==> src/rtl/spi_master_ctrl.sv <==
// Single-byte SPI mode-0 master (CPOL=0, CPHA=0, MSB first): one accepted start pulse
// produces one chip-select framed byte, with a done pulse and, for RECEIVE, a data-valid strobe.
//
// state | meaning
// IDLE  | cs_n high, waiting for start with a valid mode
// SETUP | cs_n low, first TX bit on mosi, sclk low for H cycles
// SHIFT | 8 bits of sclk low/high, H cycles each phase
// HOLD  | sclk low, cs_n low, mosi held, H cycles
// DONE  | one cycle: done pulse, data_out update on RECEIVE
module spi_master_ctrl #(
    parameter int                    CLKS_PER_HALF_BIT = 2,
    parameter int                    W_SPI_MODE        = 2,
    parameter logic [W_SPI_MODE-1:0] SPI_SEND          = W_SPI_MODE'(1),
    parameter logic [W_SPI_MODE-1:0] SPI_RECEIVE       = W_SPI_MODE'(2)
) (
    input  logic                  clk,
    input  logic                  rst_n,
    input  logic [W_SPI_MODE-1:0] control_rd,
    input  logic                  start,
    input  logic [7:0]            data_in,
    output logic [7:0]            data_out,
    output logic                  dv_data_out,
    output logic                  done,
    output logic                  busy,
    output logic                  sclk,
    output logic                  mosi,
    input  logic                  miso,
    output logic                  cs_n
);

    localparam int               DIV_W      = $clog2(CLKS_PER_HALF_BIT) + 1;
    localparam logic [DIV_W-1:0] DIV_RELOAD = DIV_W'(CLKS_PER_HALF_BIT - 1);
    localparam logic [DIV_W-1:0] DIV_ONE    = DIV_W'(1);

    localparam logic [2:0] ST_IDLE  = 3'd0;
    localparam logic [2:0] ST_SETUP = 3'd1;
    localparam logic [2:0] ST_SHIFT = 3'd2;
    localparam logic [2:0] ST_HOLD  = 3'd3;
    localparam logic [2:0] ST_DONE  = 3'd4;

    logic [2:0]       state_q, state_d;
    logic [DIV_W-1:0] div_q, div_d;
    logic [2:0]       bit_q, bit_d;
    logic [7:0]       tx_q, tx_d;
    logic [7:0]       rx_q, rx_d;
    logic [7:0]       data_out_q, data_out_d;
    logic             sclk_q, sclk_d;
    logic             recv_q, recv_d;

    logic mode_valid;
    logic div_zero;

    assign mode_valid = (control_rd == SPI_SEND) || (control_rd == SPI_RECEIVE);
    assign div_zero   = (div_q == '0);

    always_comb begin
        state_d    = state_q;
        div_d      = div_q;
        bit_d      = bit_q;
        tx_d       = tx_q;
        rx_d       = rx_q;
        data_out_d = data_out_q;
        sclk_d     = sclk_q;
        recv_d     = recv_q;

        case (state_q)
            ST_IDLE: begin
                if (start && mode_valid) begin
                    state_d = ST_SETUP;
                    recv_d  = (control_rd == SPI_RECEIVE);
                    tx_d    = (control_rd == SPI_RECEIVE) ? 8'h00 : data_in;
                    rx_d    = 8'h00;
                    bit_d   = 3'd7;
                    div_d   = DIV_RELOAD;
                    sclk_d  = 1'b0;
                end
            end
            ST_SETUP: begin
                if (div_zero) begin
                    state_d = ST_SHIFT;
                    div_d   = DIV_RELOAD;
                end else begin
                    div_d = div_q - DIV_ONE;
                end
            end
            ST_SHIFT: begin
                if (!div_zero) begin
                    div_d = div_q - DIV_ONE;
                end else if (!sclk_q) begin
                    // rising sclk edge doubles as the RX sample point
                    sclk_d = 1'b1;
                    div_d  = DIV_RELOAD;
                    rx_d   = {rx_q[6:0], miso};
                end else begin
                    sclk_d = 1'b0;
                    div_d  = DIV_RELOAD;
                    if (bit_q != 3'd0) begin
                        bit_d = bit_q - 3'd1;
                        tx_d  = {tx_q[6:0], 1'b0};
                    end else begin
                        state_d = ST_HOLD;
                    end
                end
            end
            ST_HOLD: begin
                if (div_zero) begin
                    state_d = ST_DONE;
                    div_d   = DIV_RELOAD;
                    if (recv_q) begin
                        data_out_d = rx_q;
                    end
                end else begin
                    div_d = div_q - DIV_ONE;
                end
            end
            ST_DONE: begin
                state_d = ST_IDLE;
                div_d   = DIV_RELOAD;
            end
            default: begin
                state_d = ST_IDLE;
                sclk_d  = 1'b0;
            end
        endcase
    end

    always_ff @(posedge clk or negedge rst_n) begin
        if (!rst_n) begin
            state_q    <= ST_IDLE;
            div_q      <= '0;
            bit_q      <= 3'd0;
            tx_q       <= 8'h00;
            rx_q       <= 8'h00;
            data_out_q <= 8'h00;
            sclk_q     <= 1'b0;
            recv_q     <= 1'b0;
        end else begin
            state_q    <= state_d;
            div_q      <= div_d;
            bit_q      <= bit_d;
            tx_q       <= tx_d;
            rx_q       <= rx_d;
            data_out_q <= data_out_d;
            sclk_q     <= sclk_d;
            recv_q     <= recv_d;
        end
    end

    assign busy        = (state_q == ST_SETUP) || (state_q == ST_SHIFT) || (state_q == ST_HOLD);
    assign cs_n        = ~busy;
    assign done        = (state_q == ST_DONE);
    assign dv_data_out = done & recv_q;
    assign sclk        = sclk_q;
    assign mosi        = busy & tx_q[7];
    assign data_out    = data_out_q;

endmodule

==> config.mk <==
export PLATFORM = ihp-sg13g2
export DESIGN_NAME = spi_master_ctrl
export DESIGN_NICKNAME = d
export VERILOG_FILES = /design/src/rtl/spi_master_ctrl.sv
export SDC_FILE = /design/constraint.sdc
export NUM_CORES = 1
export LEC_CHECK = 0
export BUFFER_PORTS_ARGS = -buffer_cell sg13g2_buf_2
export CAP_MARGIN = 20
export CELL_PAD_IN_SITES_DETAIL_PLACEMENT = 1
export CELL_PAD_IN_SITES_GLOBAL_PLACEMENT = 1
export CORE_MARGIN = 20
export CORE_UTILIZATION = 45
export CTS_CLUSTER_DIAMETER = 40
export DETAILED_ROUTE_END_ITERATION = 10
export PLACE_DENSITY_LB_ADDON = 0.25
export SLEW_MARGIN = 20
export SYNTH_ARGS = -nofsm -noshare
export SYNTH_HDL_FRONTEND = slang
export SYNTH_SLANG_ARGS = --single-unit
==> constraint.sdc <==
create_clock -name clk -period 1.3 [get_ports clk]
set_clock_uncertainty 0.1 [all_clocks]
set_input_delay 0.13 -clock clk [delete_from_list [all_inputs] [get_ports clk]]
set_output_delay 0.13 -clock clk [all_outputs]
set_load 0.05 [all_outputs]
==> summary.txt <==
Critical path
  – R2R Setup Slk: roughly 0.090 ns
  – CP required: roughly 1.3 ns
  – CP peak stage delay: around 0.36 ns
  – CP max stage cell: dlygate4sd3_1
  – Crit path capture type: flip-flop
  – Buffer and inverter count on the worst path: 2
  – Crit-path cells: dlygate4sd3_1 -> buf_2 -> xnor2_1 -> or3_1 -> a21o_2 -> mux2_1
  – Critical Path AT: 1.26 ns
  – Critical path class: in2reg
  – Startpoint Class: input port
  – CP max FO: 8
  – Crit path max-delay family: buffers and inverters

Floorplan
  – Die W: about 120 um
  – Starting Density: 48.9%
  – Number of tapcells: 0
  – Rows: 20
  – Core ar.: 0.00617 mm2
  – Full die area: 0.0148 mm2
  – Die Y: 122 um
  – # IOs: 28

Drt
  – Number of routed nets with antenna violations: 0
  – DRC viols: 0
  – Initial DRC count: 120
  – Wirelength per Cell: roughly 26 um
  – Via density per instance: 6.10
  – WL final: 5.89 mm
  – DR pass1 iterations: 4
  – Via count of the routed design: ~1.4k

Timing
  – Slew HR: 88.9%
  – Final setup viols: 0
  – Max frequency: 792 MHz
  – Final-report hold violation count: 0
  – Min Tclk post-route: 1.26 ns
  – Slew @ Worst Pin: 0.277 ns
  – Max-fanout violation count: 0
  – Fin. max-slew vios: 0
  – Unrepaired setup endpoints after global routing: true
  – Tcrit/Tclk final: 97.2%

Power and ir drop
  – Seq pwr share: 52.3%
  – Max VDD drop: ~0.0059 V
  – Internal power: 2.87 mW
  – Logic gate share of total power: a little over a third
  – Net switching fraction of the power: 33.3%
  – Cell Pwr Density: between 1000 and 1500 mW/mm2
  – Clock share of power: about an eighth
  – Static Leakage: 159 nW
  – Pwr Total: 4.30 mW
  – Sw Pwr: 1.43 mW

Clock tree
  – Clock root cell: buf_4
  – H-tree depth: 3
  – Worst-Skew Late Latency: about 0.22 ns
  – CTS tree: done
  – CTS Sinks: 34
  – Clock-pin slew on the worst setup and hold paths: 0.04 ns
  – CTS buffer count: 9
  – Bufs on Longest Clock Path: 2

Global route
  – Tot GR Track Use: 5.99%
  – Metal4 Use GR: 0.520%
  – GR Util Metal3: about a tenth
  – Vias in the first global route: 1527
  – Total grt overflow: 0
  – Metal2 Use GR: 14.6%
  – GRT busiest layer: Metal2
  – Maximum number of pins on one net before global-route repair: 9
  – First-pass GRT wire length: 9.60 mm
  – Initial antenna violation count: 0

Finish
  – Final Instance Count excl. Fillers: 228
  – Final Util: 57.5%
  – FILL cells: 414
  – Final #Nets: approximately 240
  – Multi-input gate area: approximately 0.0011 mm2
  – Area delta synth->final: 17.7%
  – Sequential Area: 0.00167 mm2
  – Share of cells above drive strength 1: between 20% and 30%
  – Ant diodes: 0

Yosys
  – Synthesized area: 0.00301 mm2
  – Seq/Total Area, Yosys: between 50% and 60%
  – Synthesized area per cell: between 15 and 20 um2
  – Synthesized netlist cell count: 173
  – Synth Flop Type: dfrbpq_1
  – Ys Warns: 1
  – Mapped Nets: 187
  – #FFs+latches synth: 34
  – Largest area contributor in the netlist: dfrbpq_1
  – Top cell type's share of synthesized area: 55.3%
  – Most frequent cell after synthesis: dfrbpq_1
  – Yosys cell types: 26
  – Commonest cells in the netlist: dfrbpq_1, inv_1, o21ai_1, nand2_1, nor2_1
  – Top post-synthesis cells by area: dfrbpq_1, mux2_1, o21ai_1

Hold path
  – Hold Crit Class: in2async

Placed design
  – Dpl cells: 210
  – Port Buf Inserts: 27
  – Gpl congestion: 0.485
  – DP HPWL: roughly 4.5 mm

Outcome
  – Outcome: completed

Job
  – Max-cap violation count: 0
state kept, by name, summed over array words and instances, names as in the netlist:
name and count:
bit_q 3, tx_q 8, state_q 3, div_q 2, rx_q 8, recv_q 1, sclk 1, data_out 8
cell type report:
class | count | area share [%]
Sequential cell | 34 | 47.0
Clock inverter | 6 | 0.921
Timing Repair Buffer | 50 | 12.7
Multi-Input combinational cell | 106 | 32.2
Clock buffer | 9 | 3.68
Inverter | 23 | 3.58
stage by stage:
| step | worst slack, ns | hold slack (ns) | area [um2] | TNS, ns |
|---|---|---|---|---|
| finish | 0.0370 | 0.0492 | 3550 | 0 |
| global route | -0.00733 | 0.0323 | 3550 | -0.00733 |
| CTS | 0.0196 | 0.0444 | 3510 | 0 |
| detailed placement | 0.0757 | 0.187 | 3320 | 0 |
| global placement | 0.146 | 0.178 | 3320 | 0 |
| floorplan | 0.0792 | 0.111 | 3020 | 0 |
path summary, 6_finish.rpt:
check                                          endpoint                  from  depth (start not counted)
worst max-delay path                tx_q[0]$_DFFE_PN0P_         control_rd[0]                          6
worst min-delay path                rx_q[1]$_DFFE_PN0P_                 rst_n                          1
worst max register to register  data_out[6]$_DFFE_PN0P_  div_q[0]$_DFFE_PN0P_                          5
worst min register to register     div_q[1]$_DFFE_PN0P_  div_q[1]$_DFFE_PN0P_                          2
max in group asynchronous           tx_q[3]$_DFFE_PN0P_                 rst_n                          2
min in group clk                    tx_q[3]$_DFFE_PN0P_            data_in[3]                          3
cell families (layout without fill, tap and decap cells):
group | Yosys count | count (layout) | synth area share (%)
compound gates | 45 | 45 | 16.2
xor+xnor | 2 | 2 | 0.963
simple gates | 50 | 50 | 14.7
buf+inv | 33 | 88 | 7.41
mux | 9 | 9 | 5.42
flops | 34 | 34 | 55.3
power groups by stage:
stage          Combinational [mW]  Clock, mW  Sequential [mW]
3_5_place_dp                 1.50          0             2.26
3_3_place_gp                 1.43          0             2.25
4_1_cts                      1.51      0.535             2.25
2_1_floorplan               0.928          0             2.38
6_report                     1.53      0.523             2.25
5_1_grt                      1.68      0.584             2.29
routing by layer:
layer	wire length [um]	vias up
Metal5	0	-
Metal4	224	0
Metal3	2580	26
Metal2	3090	633
Metal1	-	732
timing repair:
action,CTS,global route
gates resized for setup,0,2
hold buffers,2,0
endpoints found under the setup margin,0,19
endpoints found under the hold margin,2,0
setup buffers,0,1
cells in the final DEF (no fill, tap or decap), types with 4 or more instances in the layout:
cell type  synthesis  routed
buf_4              3       9
or2_1              4       4
nor2_1            10       8
inv_1             23      28
a221oi_1           9       9
nand2_1           13      13
buf_1              5      18
mux2_1             9       9
buf_2              2      29
a22oi_1            9       9
nand3_1            4       4
o21ai_1           18      18
dfrbpq_1          34      34
a21oi_1            5       5
and2_1             4       4
Note: power is estimated with default switching activity, not from simulation.
